File: src/rtl/uart_loopback_ctrl.sv
// Hardware echo engine between the UART receive and transmit buffers.
// Optional CR -> CR,LF expansion is enabled by defining UART_LOOPBACK_CRLF_EN.
module uart_loopback_ctrl #(
  parameter int UPCASE = 0,
  parameter int CNT_W  = 16
) (
  input  logic             clk,
  input  logic             reset,
  input  logic             enable,
  input  logic [7:0]       rx_data_in,
  input  logic             rx_data_present,
  output logic             read_rx_data_ack,
  output logic [7:0]       tx_data_out,
  output logic             write_tx_data,
  input  logic             tx_buffer_full,
  output logic             busy,
  output logic [CNT_W-1:0] rx_count,
  output logic [CNT_W-1:0] tx_count
);

`ifdef UART_LOOPBACK_CRLF_EN
  typedef enum logic [2:0] {
    IDLE    = 3'd0,
    ACK     = 3'd1,
    SETTLE  = 3'd2,
    SEND    = 3'd3,
    DONE    = 3'd4,
    LF_SEND = 3'd5,
    DONE2   = 3'd6
  } state_t;
`else
  typedef enum logic [2:0] {
    IDLE   = 3'd0,
    ACK    = 3'd1,
    SETTLE = 3'd2,
    SEND   = 3'd3,
    DONE   = 3'd4
  } state_t;
`endif

  state_t           state_q, state_d;
  logic [7:0]       hold_q, hold_d;
  logic             ack_q, ack_d;
  logic             write_q, write_d;
  logic [7:0]       tx_data_q, tx_data_d;
  logic             busy_q, busy_d;
  logic [CNT_W-1:0] rx_count_q, rx_count_d;
  logic [CNT_W-1:0] tx_count_q, tx_count_d;

  function automatic logic [7:0] conv_byte(input logic [7:0] b);
    if ((UPCASE != 0) && (b >= 8'h61) && (b <= 8'h7A)) begin
      return b - 8'h20;
    end else begin
      return b;
    end
  endfunction

  // Next-state and registered-output computation.
  always_comb begin
    state_d    = state_q;
    hold_d     = hold_q;
    ack_d      = 1'b0;
    write_d    = 1'b0;
    tx_data_d  = tx_data_q;
    rx_count_d = rx_count_q;
    tx_count_d = tx_count_q;
    case (state_q)
      IDLE: begin
        if (enable && rx_data_present && !tx_buffer_full) begin
          hold_d     = conv_byte(rx_data_in);
          ack_d      = 1'b1;
          rx_count_d = rx_count_q + CNT_W'(1);
          state_d    = ACK;
        end else begin
          state_d = IDLE;
        end
      end
      ACK: state_d = SETTLE;
      // The write pulse is issued on the edge entering SEND when tx has room,
      // otherwise SEND re-tries on every edge until it does.
      SETTLE, SEND: begin
        if ((state_q == SEND) && write_q) begin
          state_d = DONE;
        end else if (!tx_buffer_full) begin
          write_d    = 1'b1;
          tx_data_d  = hold_q;
          tx_count_d = tx_count_q + CNT_W'(1);
          state_d    = SEND;
        end else begin
          state_d = SEND;
        end
      end
`ifdef UART_LOOPBACK_CRLF_EN
      DONE: begin
        if (hold_q == 8'h0D) begin
          state_d = LF_SEND;
          if (!tx_buffer_full) begin
            write_d    = 1'b1;
            tx_data_d  = 8'h0A;
            tx_count_d = tx_count_q + CNT_W'(1);
          end else begin
            write_d = 1'b0;
          end
        end else begin
          state_d = IDLE;
        end
      end
      LF_SEND: begin
        if (write_q) begin
          state_d = DONE2;
        end else if (!tx_buffer_full) begin
          write_d    = 1'b1;
          tx_data_d  = 8'h0A;
          tx_count_d = tx_count_q + CNT_W'(1);
        end else begin
          state_d = LF_SEND;
        end
      end
      DONE2: state_d = IDLE;
`else
      DONE: state_d = IDLE;
`endif
      default: state_d = IDLE;
    endcase
    busy_d = (state_d != IDLE);
  end

  // State and output registers with synchronous reset.
  always_ff @(posedge clk) begin
    if (reset) begin
      state_q    <= IDLE;
      hold_q     <= 8'h00;
      ack_q      <= 1'b0;
      write_q    <= 1'b0;
      tx_data_q  <= 8'h00;
      busy_q     <= 1'b0;
      rx_count_q <= '0;
      tx_count_q <= '0;
    end else begin
      state_q    <= state_d;
      hold_q     <= hold_d;
      ack_q      <= ack_d;
      write_q    <= write_d;
      tx_data_q  <= tx_data_d;
      busy_q     <= busy_d;
      rx_count_q <= rx_count_d;
      tx_count_q <= tx_count_d;
    end
  end

  assign read_rx_data_ack = ack_q;
  assign write_tx_data    = write_q;
  assign tx_data_out      = tx_data_q;
  assign busy             = busy_q;
  assign rx_count         = rx_count_q;
  assign tx_count         = tx_count_q;

endmodule

File: config.mk
export PLATFORM = asap7
export DESIGN_NAME = uart_loopback_ctrl
export DESIGN_NICKNAME = d
export VERILOG_FILES = /design/src/rtl/uart_loopback_ctrl.sv
export SDC_FILE = /design/constraint.sdc
export NUM_CORES = 1
export LEC_CHECK = 0
export ABC_CLOCK_PERIOD_IN_PS = 330
export BUFFER_PORTS_ARGS = -buffer_cell BUFx2_ASAP7_75t_R
export CAP_MARGIN = 10
export CORE_UTILIZATION = 60
export CORNER = BC
export DETAILED_ROUTE_END_ITERATION = 12
export GPL_TIMING_DRIVEN = 0
export PLACE_DENSITY_LB_ADDON = 0.2
export SLEW_MARGIN = 20
export SYNTH_ARGS = -nofsm -noshare
export SYNTH_HDL_FRONTEND = slang
export SYNTH_SLANG_ARGS = --single-unit
export TNS_END_PERCENT = 100
File: constraint.sdc
# times in ps, capacitances in fF
create_clock -name clk -period 330 [get_ports clk]
set_input_delay 33 -clock clk [delete_from_list [all_inputs] [get_ports clk]]
set_output_delay 33 -clock clk [all_outputs]
set_load 2 [all_outputs]
# --- Word-level counts from Yosys, hierarchy flattened ---
# Cells that the tools add are included.
word_totals:
  ff_bits: 54
  latch_bits: 0
  mem_bits_rw: 0
  rom_bits: 0
  input_bits: 13
  out_inout_bits: 43
  word_cells: 33
  n_memories: 0
op_classes:
  add_sub_neg: 2
  mul: 0
  n_div: 0
  order_cmp: 0
  n_eq_ne: 3
  n_shift: 0
  mux: 5
  bitwise: 4
  reduce_logical: 11
op_table:
  columns: ["operator", "n"]
  rows:
  - ["$add 16x1->16 const B", 2]
  - ["$pmux 3 s3", 1]
  - ["$eq 3x2->1 const B", 2]
  - ["$not 1->1", 4]
  - ["$reduce_or 2->1", 2]
  - ["$eq 3x1->1 const B", 1]
  - ["$logic_and 1x1->1", 3]
  - ["$logic_not 3->1", 1]
  - ["$mux 1", 3]
  - ["$mux 3", 1]
  - ["$reduce_and 3->1", 1]
  - ["$reduce_bool 3->1", 1]
  - ["$reduce_or 3->1", 1]
  - ["$reduce_and 2->1", 1]
  - ["$logic_not 1->1", 1]

# --- Logic depth before layout (Yosys ltp) ---
# Gate-level depths: netlist of the first run.
logic_depth:
  depth_word: 5
  depth_mapped: 7
  ltp_nobuf: 4

# --- Least setup slack after synthesis of the first run ---
# Ideal clock, no wire load.
synth_timing:
  path_type: "register -> register"
  startpoint: "register state_q[0]"
  endpoint: "register tx_count_q[9] (netlist: tx_count[9])"
  setup_time_ps: 14.9
  arrival_time_ps: 170.5
  required_ps: 315.1
  setup_slack_ps: 144.6
  path_stages_with_launch: 6
  n_path_buf: 1
  synth_period_minus_slack_ps: 185.4
  path_cell_list: "DFFHQNx1 -> NOR2x2 -> OR5x1 -> BUFx6f -> OR5x1 -> OAI21x1"
synth_between:
  elab_chain_cells: 4
  word_cells_on_any_way: 6
  cone_classes: "eq/ne (2); bitwise (1); reduce/logical (3)"
synth_rtl:
  columns: ["element", "line_no", "source"]
  rows:
  - ["from (decl)", "41", "state_t state_q, state_d;"]
  - ["from (signal assigned)", "140", "state_q <= state_d;"]
  - ["$eq 3x2->1", "67, 82", null]
  - ["$logic_and 1x1->1", "82", "if ((state_q == SEND) && write_q) begin"]
  - ["$not 1->1 (no source line)", null, null]
  - ["$reduce_and 3->1 (no source line) *", null, null]
  - ["to (signal assigned)", "147", "tx_count_q <= tx_count_d;"]
  - ["to (decl)", "48", "logic [CNT_W-1:0] tx_count_q, tx_count_d;"]
# Mark *: on every way between the ends. The rest lies on a longest branch, timed or not.
# A chain may end at the register's enable or synchronous reset.

# --- Worst setup path after layout of the first run ---
layout_timing:
  startpoint: "register state_q[2]"
  endpoint: "register tx_count_q[12] (netlist: tx_count[12])"
# Same word-level chain as after synthesis.

==> impl_metrics.tcl, run 1 <==
set metrics [dict create \
    drtIter0Drc 74 \
    detail_route.vias_per_cell 6.851 \
    cp_class "reg -> reg" \
    most_frequent_cells_in_the_layout "BUFx2_ASAP7_75t_R, INVx1_ASAP7_75t_R, DFFHQNx1_ASAP7_75t_R" \
    hold_depth 2 \
    placementRows 29 \
    layout.cells.non_filler 423 \
    rr_startpoint "state_q[2]" \
    grtUsageTotal 0.08910 \
    effective_utilization_at_floorplan 0.6174 \
    timing.hold.worst.class "in -> reg" \
    ys_seq_area_frac 0.4075 \
    dpl_cell_area_um2 44.26 \
    number_of_global_route_vias_before_repair 2767 \
    worst_setup_path_startpoint "state_q[2]" \
    numPlacedInstances 415 \
    place.gp.congestion 0.5589 \
    arrival_ps 234 \
    dr_wl_m3_um 357 \
    insertion_delay_ps 44 \
    synth-main-ff-cell "DFFHQNx1_ASAP7_75t_R" \
    share_of_post_route_cells_with_drive_strength_above_1 0.3973 \
    dieWidth_um 10.02 \
    rsz0062_at_grt "no" \
    yosysUniqueCellTypes 29 \
    hpwlAfterDp_um 543.2 \
    vdd_ir_drop_max_uv 2065 \
    m4WireLength_um 67 \
    timing.final.crit_period_ps 200.9 \
    timing.critical_path.from_type "flop" \
    clock.fmax_mhz 4978 \
    setup_slack_ps 129.1 \
    area.growth.synth_to_final_pct 16.15 \
    drv_slew 0 \
    maxUsedRoutingLayer "M5" \
    timing.final.crit_share 0.6087 \
    fp.dieArea_um2 100.5 \
    power_density_nw_per_um2 9119 \
    post_synth.cell_area_avg_um2 0.1275 \
    post_synth_instance_area_um2 38.64 \
    cts_hold_repair.buffers 0 \
    cp_max_fo 10 \
    ant_nets 0 \
    cts_tree "done" \
    finalSetupTns_ps 0 \
    async_flop_share 0 \
    finalSetupViolations 0 \
    ys.warnings.count 1 \
    avgRoutedWirePerCell_um 1.697 \
    antenna_cells 0 \
    clock_edge_transition_at_the_registers_on_the_reported_setup_and_hold_paths_ps 36 \
    numPortBuffers 54 \
    ys_ff_latch 54 \
    cts_sinks 54 \
    r2r_cells 5 \
    clockBufferDepth 2 \
    required_ps 363 \
    layout.filler_cells 372 \
    cts_made_buffers 5 \
    final_hold_viol_count 0 \
    drc_errors 0 \
    netlist_instances 303 \
    floorplan.core_area_um2 62.58 \
    commonest_non_fill_non_tap_cell_in_the_layout "BUFx2_ASAP7_75t_R" \
    final.setup_skew_ps 4.818 \
    final_nets 377 \
    design_area_um2 44.88 \
    cts_setup_buffers 0 \
    end_kind "flop" \
    pre_cts_ws_ps 134.3 \
    die_y_um 10.02 \
    synth_net_count 316 \
    ctsResizeCount 0 \
    dr.pass1.iters 3 \
    status "finished clean" \
    worst-slew-pin-transition_ps 53.78 \
    io_pins 56 \
    m2_routed_wirelength_after_detailed_routing_um 260 \
    route.final.wire_length_um 718 \
    first_pass_grt_wire_length_um 1175 \
    max_cap_violations 0 \
    cts.htree.levels 2 \
    clockRootBuffer "BUFx2_ASAP7_75t_R" \
    max_slew_margin 0.8319 \
    total_leakage_power_nw 28.48 \
    grt.overflow.total 0 \
    vias 2898 \
    grt_start_max_net_pins 18 \
    timing.hold.worst.start "reset" \
]
-- cells in the mapped netlist (10+ instances only) --
master                number  share of area
NOR2x1_ASAP7_75t_R        11          0.025
OR3x1_ASAP7_75t_R         13          0.029
INVx1_ASAP7_75t_R         58          0.066
AND5x1_ASAP7_75t_R        11          0.033
DFFHQNx1_ASAP7_75t_R      54           0.41
AND3x1_ASAP7_75t_R        12          0.027
OR2x2_ASAP7_75t_R         21          0.048
OR5x1_ASAP7_75t_R         12          0.036
OA211x2_ASAP7_75t_R       17          0.051
NAND2x1_ASAP7_75t_R       10          0.023
-- critical path, cell delays in order (launching register included) --
cell	delay, ps
DFFHQNx1_ASAP7_75t_R	58
INVx1_ASAP7_75t_R	23
OR5x1_ASAP7_75t_R	44
BUFx6f_ASAP7_75t_R	22
OR5x1_ASAP7_75t_R	34
OAI21x1_ASAP7_75t_R	7
-- per-stage QoR --
stage	utilization	power, mW	hold slack (ps)
after CTS	0.7171	0.4099	0.009753
after detailed placement	0.7074	0.3063	41.16
after floorplan	-	0.2959	39.07
after global routing	0.7171	0.4177	0.5660
after global placement	0.7074	0.3058	40.36
final	0.7171	0.4092	0.8316
-- metal layers --
layer  track usage  up-vias
M7               0        -
M6               0        0
M5         0.03234        0
M4         0.02939       37
M3          0.1895      171
M2          0.1811     1530
M1               -     1160
-- state kept, by name, indices dropped and copies added (netlist names) --
signal,cells
state_q,3
busy,1
rx_count,16
tx_count,16
write_tx_data,1
read_rx_data_ack,1
tx_data_out,8
hold_q,8
-- logic make-up after synthesis --
| family | count (synthesis) | synth area share |
|---|---|---|
| buffers and inverters | 73 | 0.1030 |
| DFF | 54 | 0.4075 |
| and+or+nand+nor | 123 | 0.3185 |
| xor gates and xnor gates | 4 | 0.01660 |
| AOI/OAI and AO/OA | 49 | 0.1543 |
-- cell type report --
cell class                      count  area, µm²  area share
Buffer                             15      1.443     0.03216
Clock buffer                        5     0.3645    0.008122
Clock inverter                      3     0.2479    0.005523
Inverter                           58      2.537     0.05653
Multi-Input combinational cell    176      18.91      0.4214
Sequential cell                    54      15.75      0.3509
Tap cell                           58      1.691     0.03769
Timing Repair Buffer               54      3.937     0.08772
-- power breakdown --
part / leakage (nW) / switching, mW / internal, mW
clock network: 0.397 / 0.0848 / 0.0277
logic: 19.2 / 0.0199 / 0.0191
registers: 8.89 / 0.00392 / 0.254
total: 28.5 / 0.109 / 0.301
-- worst paths after layout --
kind                  endpoint  slack [ps]
setup reg to reg  tx_count[12]         129
hold reg to reg    tx_count[6]          43
hold / removal      state_q[0]         0.8
setup / recovery  tx_count[12]         129
Note: power is estimated with default switching activity, not from simulation.
==> inputs of run 2 (changes only) <==
--- a/config.mk
+++ b/config.mk
@@ -5,10 +5,11 @@
 export SDC_FILE = /design/constraint.sdc
 export NUM_CORES = 1
 export LEC_CHECK = 0
-export ABC_CLOCK_PERIOD_IN_PS = 330
+export ABC_AREA = 1
+export ABC_CLOCK_PERIOD_IN_PS = 190
 export BUFFER_PORTS_ARGS = -buffer_cell BUFx2_ASAP7_75t_R
 export CAP_MARGIN = 10
-export CORE_UTILIZATION = 60
+export CORE_UTILIZATION = 57
 export CORNER = BC
 export DETAILED_ROUTE_END_ITERATION = 12
 export GPL_TIMING_DRIVEN = 0
==> constraint.sdc (replaced) <==
# times in ps, capacitances in fF
create_clock -name clk -period 190 [get_ports clk]
set_input_delay 19 -clock clk [delete_from_list [all_inputs] [get_ports clk]]
set_output_delay 19 -clock clk [all_outputs]
set_load 2 [all_outputs]
==> run 2 against run 1 <==
Net effect: area after synthesis is 13% higher; fmax is 13% higher; combinational power is 150% higher; final area is 16% higher; core utilization is 2.5 points lower; non-clock buffer count is 18 higher.
==> impl_metrics.tcl, run 2 <==
set metrics [dict create \
    status "finished clean" \
    multiInputGateArea_um2 23.02 \
    timing.critical_path.from_type "flop" \
    vias 2935 \
    area.growth.synth_to_final_pct 18.86 \
    async_flop_share 0 \
    finalSetupViolations 0 \
    effective_utilization_at_floorplan 0.5825 \
    clock.fmax_mhz 5604 \
    final_nets 449 \
    synth.top_cells.by_area "DFFHQNx1_ASAP7_75t_R, NOR2x1_ASAP7_75t_R, NAND2x1_ASAP7_75t_R, OA21x2_ASAP7_75t_R, INVx1_ASAP7_75t_R" \
    final.setup_skew_ps 4.018 \
    p_switching_mw 0.2001 \
    placementRows 32 \
    floorplan.core_area_um2 75.12 \
    finalSetupTns_ps 0 \
    rrSetupSlack_ps 12 \
    rr_startpoint "rx_count[0]" \
    avgRoutedWirePerCell_um 1.453 \
    timing.final.crit_share 0.9391 \
    numPlacedInstances 475 \
    commonest_non_fill_non_tap_cell_in_the_layout "BUFx2_ASAP7_75t_R" \
    grt_start_max_net_pins 18 \
    timing.hold.worst.start "reset" \
    yosysMostFrequentCell "INVx1_ASAP7_75t_R" \
    die_y_um 10.76 \
    clock_power_share 0.352 \
    cp_max_fo 5 \
    timing.hold.worst.class "in -> reg" \
    final_core_util 0.6924 \
    seq_power_share 0.533 \
    cp_class "reg -> reg" \
    vdd_ir_drop_max_uv 8282 \
    end_kind "flop" \
    detail_route.vias_per_cell 5.858 \
    timing.final.crit_period_ps 178.4 \
    min_delay_worst_endpoint "tx_count[2]" \
    grtUsageTotal 0.08281 \
    layout.filler_cells 463 \
    ys_ff_latch 54 \
    most_frequent_cells_in_the_layout "BUFx2_ASAP7_75t_R, INVx1_ASAP7_75t_R, DFFHQNx1_ASAP7_75t_R" \
    number_of_global_route_vias_before_repair 2934 \
    worst-slew-pin-transition_ps 48.70 \
    hpwlAfterDp_um 577.4 \
    required_ps 225 \
    yosysUniqueCellTypes 29 \
    share_of_post_route_cells_with_drive_strength_above_1 0.3822 \
    clock_edge_transition_at_the_registers_on_the_reported_setup_and_hold_paths_ps 38 \
    swShare 0.2393 \
    dieWidth_um 10.76 \
    clockBufferDepth 2 \
    drv_slew 0 \
    cts.htree.levels 2 \
    regToRegEndpoint "rx_count[5]" \
    ys_seq_area_frac 0.3599 \
    synth_net_count 370 \
    numPortBuffers 54 \
    p_comb_frac 0.114 \
    power_density_nw_per_um2 16080 \
    fp.dieArea_um2 115.8 \
    post_synth.cell_area_avg_um2 0.1226 \
    netlist_instances 357 \
    drtIter0Drc 59 \
    max_slew_margin 0.8478 \
    route.final.wire_length_um 728 \
    layout.cells.non_filler 501 \
    cts_sinks 54 \
    first_pass_grt_wire_length_um 1228 \
    r2r_cells 8 \
    p_int_mw 0.6362 \
    post_synth_top_area_share 0.3599 \
    final_hold_viol_count 0 \
    cts_setup_buffers 0 \
    drc_errors 0 \
    synth_top_cell_by_area "DFFHQNx1_ASAP7_75t_R" \
    cts_tree "done" \
    synth.cells.most_frequent "INVx1_ASAP7_75t_R, DFFHQNx1_ASAP7_75t_R, NOR2x1_ASAP7_75t_R, NAND2x1_ASAP7_75t_R, OA21x2_ASAP7_75t_R" \
    post_synth_instance_area_um2 43.76 \
    grt.overflow.total 0 \
    ctsResizeCount 0 \
    insertion_delay_ps 44 \
    max_cap_violations 0 \
    dr.pass1.iters 3 \
    total_leakage_power_nw 32.19 \
    rsz0062_at_grt "no" \
    synth-main-ff-cell "DFFHQNx1_ASAP7_75t_R" \
    cts_made_buffers 5 \
    area.sequential_um2 15.75 \
    cts_hold_repair.buffers 18 \
    ys.warnings.count 1 \
    antenna_cells 0 \
    arrival_ps 213 \
    ant_nets 0 \
    hold_depth 4 \
    io_pins 56 \
    place.gp.congestion 0.5280 \
    clockRootBuffer "BUFx2_ASAP7_75t_R" \
]
==> run 2: cell count changes after synthesis, moves of 13 or more <==
cell and change:
OR3x1_ASAP7_75t_R -13, OA211x2_ASAP7_75t_R -17, OA21x2_ASAP7_75t_R +28, NAND2x1_ASAP7_75t_R +33, NOR2x1_ASAP7_75t_R +42, OR2x2_ASAP7_75t_R -21
==> run 2: power groups by stage <==
| stage | Clock (mW) | Sequential (mW) | Combinational (mW) |
|---|---|---|---|
| detailed placement | 0 | 0.463 | 0.0878 |
| floorplan | 0 | 0.462 | 0.0702 |
| finish | 0.295 | 0.446 | 0.0956 |
| CTS | 0.297 | 0.446 | 0.0960 |
| global route | 0.310 | 0.447 | 0.0998 |
| global placement | 0 | 0.462 | 0.0872 |
==> run 2: worst max-delay path by stage <==
| stage | startpoint | slack, ps | cells past startpoint | end |
|---|---|---|---|---|
| finish | rx_count[0] | 12 | 8 | rx_count[5] |
| global route | state_q[2] | 5 | 8 | tx_count[15] |
| CTS | rx_count[0] | 13 | 8 | rx_count[5] |
| detailed placement | state_q[2] | 15 | 8 | tx_count[15] |
| global placement | rx_count[0] | 16 | 8 | rx_count[5] |
| floorplan | state_q[2] | 23 | 8 | tx_count[15] |
==> run 2: per-layer routing <==
| metal | wire length [µm] | GRT usage |
|---|---|---|
| M3 | 354 | 0.1758 |
| M7 | 0 | 0 |
| M6 | 0 | 0 |
| M4 | 59 | 0.02726 |
| M2 | 287 | 0.1742 |
| M5 | 27 | 0.02460 |
==> run 2: kinds of logic after synthesis <==
kind of cell,after synthesis,synth area share
AND/OR/NAND/NOR,150,0.3442
buffers and inverters,81,0.1140
AO/OA/AOI/OAI,72,0.1819
flip-flops,54,0.3599
==> run 2: through the flow <==
stage | hold WS, ps | cell area [µm²] | power (mW) | setup WS [ps]
3_3_place_gp | 33.12 | 49.56 | 0.5496 | 16.19
4_1_cts | 2.841 | 52.01 | 0.8396 | 12.61
3_5_place_dp | 33.49 | 49.56 | 0.5504 | 15.01
6_report | 3.325 | 52.01 | 0.8363 | 11.56
2_1_floorplan | 24.57 | 43.75 | 0.5323 | 23.46
5_1_grt | 1.789 | 52.01 | 0.8564 | 5.111
==> run 2: area by class of cell <==
| type | count | area share |
|---|---|---|
| flip-flops and latches | 54 | 0.3028 |
| inverters | 66 | 0.05887 |
| clock buffers | 7 | 0.01990 |
| repair buffers | 72 | 0.1009 |
| multi-input cells | 222 | 0.4427 |
| clock inverters | 1 | 0.001962 |
| plain buffers | 15 | 0.03701 |
| well taps | 64 | 0.03588 |
==> run 2: critical path: stages, from the launching register on <==
cell                  delay (ps)
DFFHQNx1_ASAP7_75t_R          54
NOR2x2_ASAP7_75t_R            16
NAND2x1_ASAP7_75t_R           23
INVx2_ASAP7_75t_R             13
NAND2x2_ASAP7_75t_R           20
INVx3_ASAP7_75t_R             10
NAND2x1_ASAP7_75t_R           14
NAND2x1_ASAP7_75t_R            9
NOR2x1_ASAP7_75t_R             8
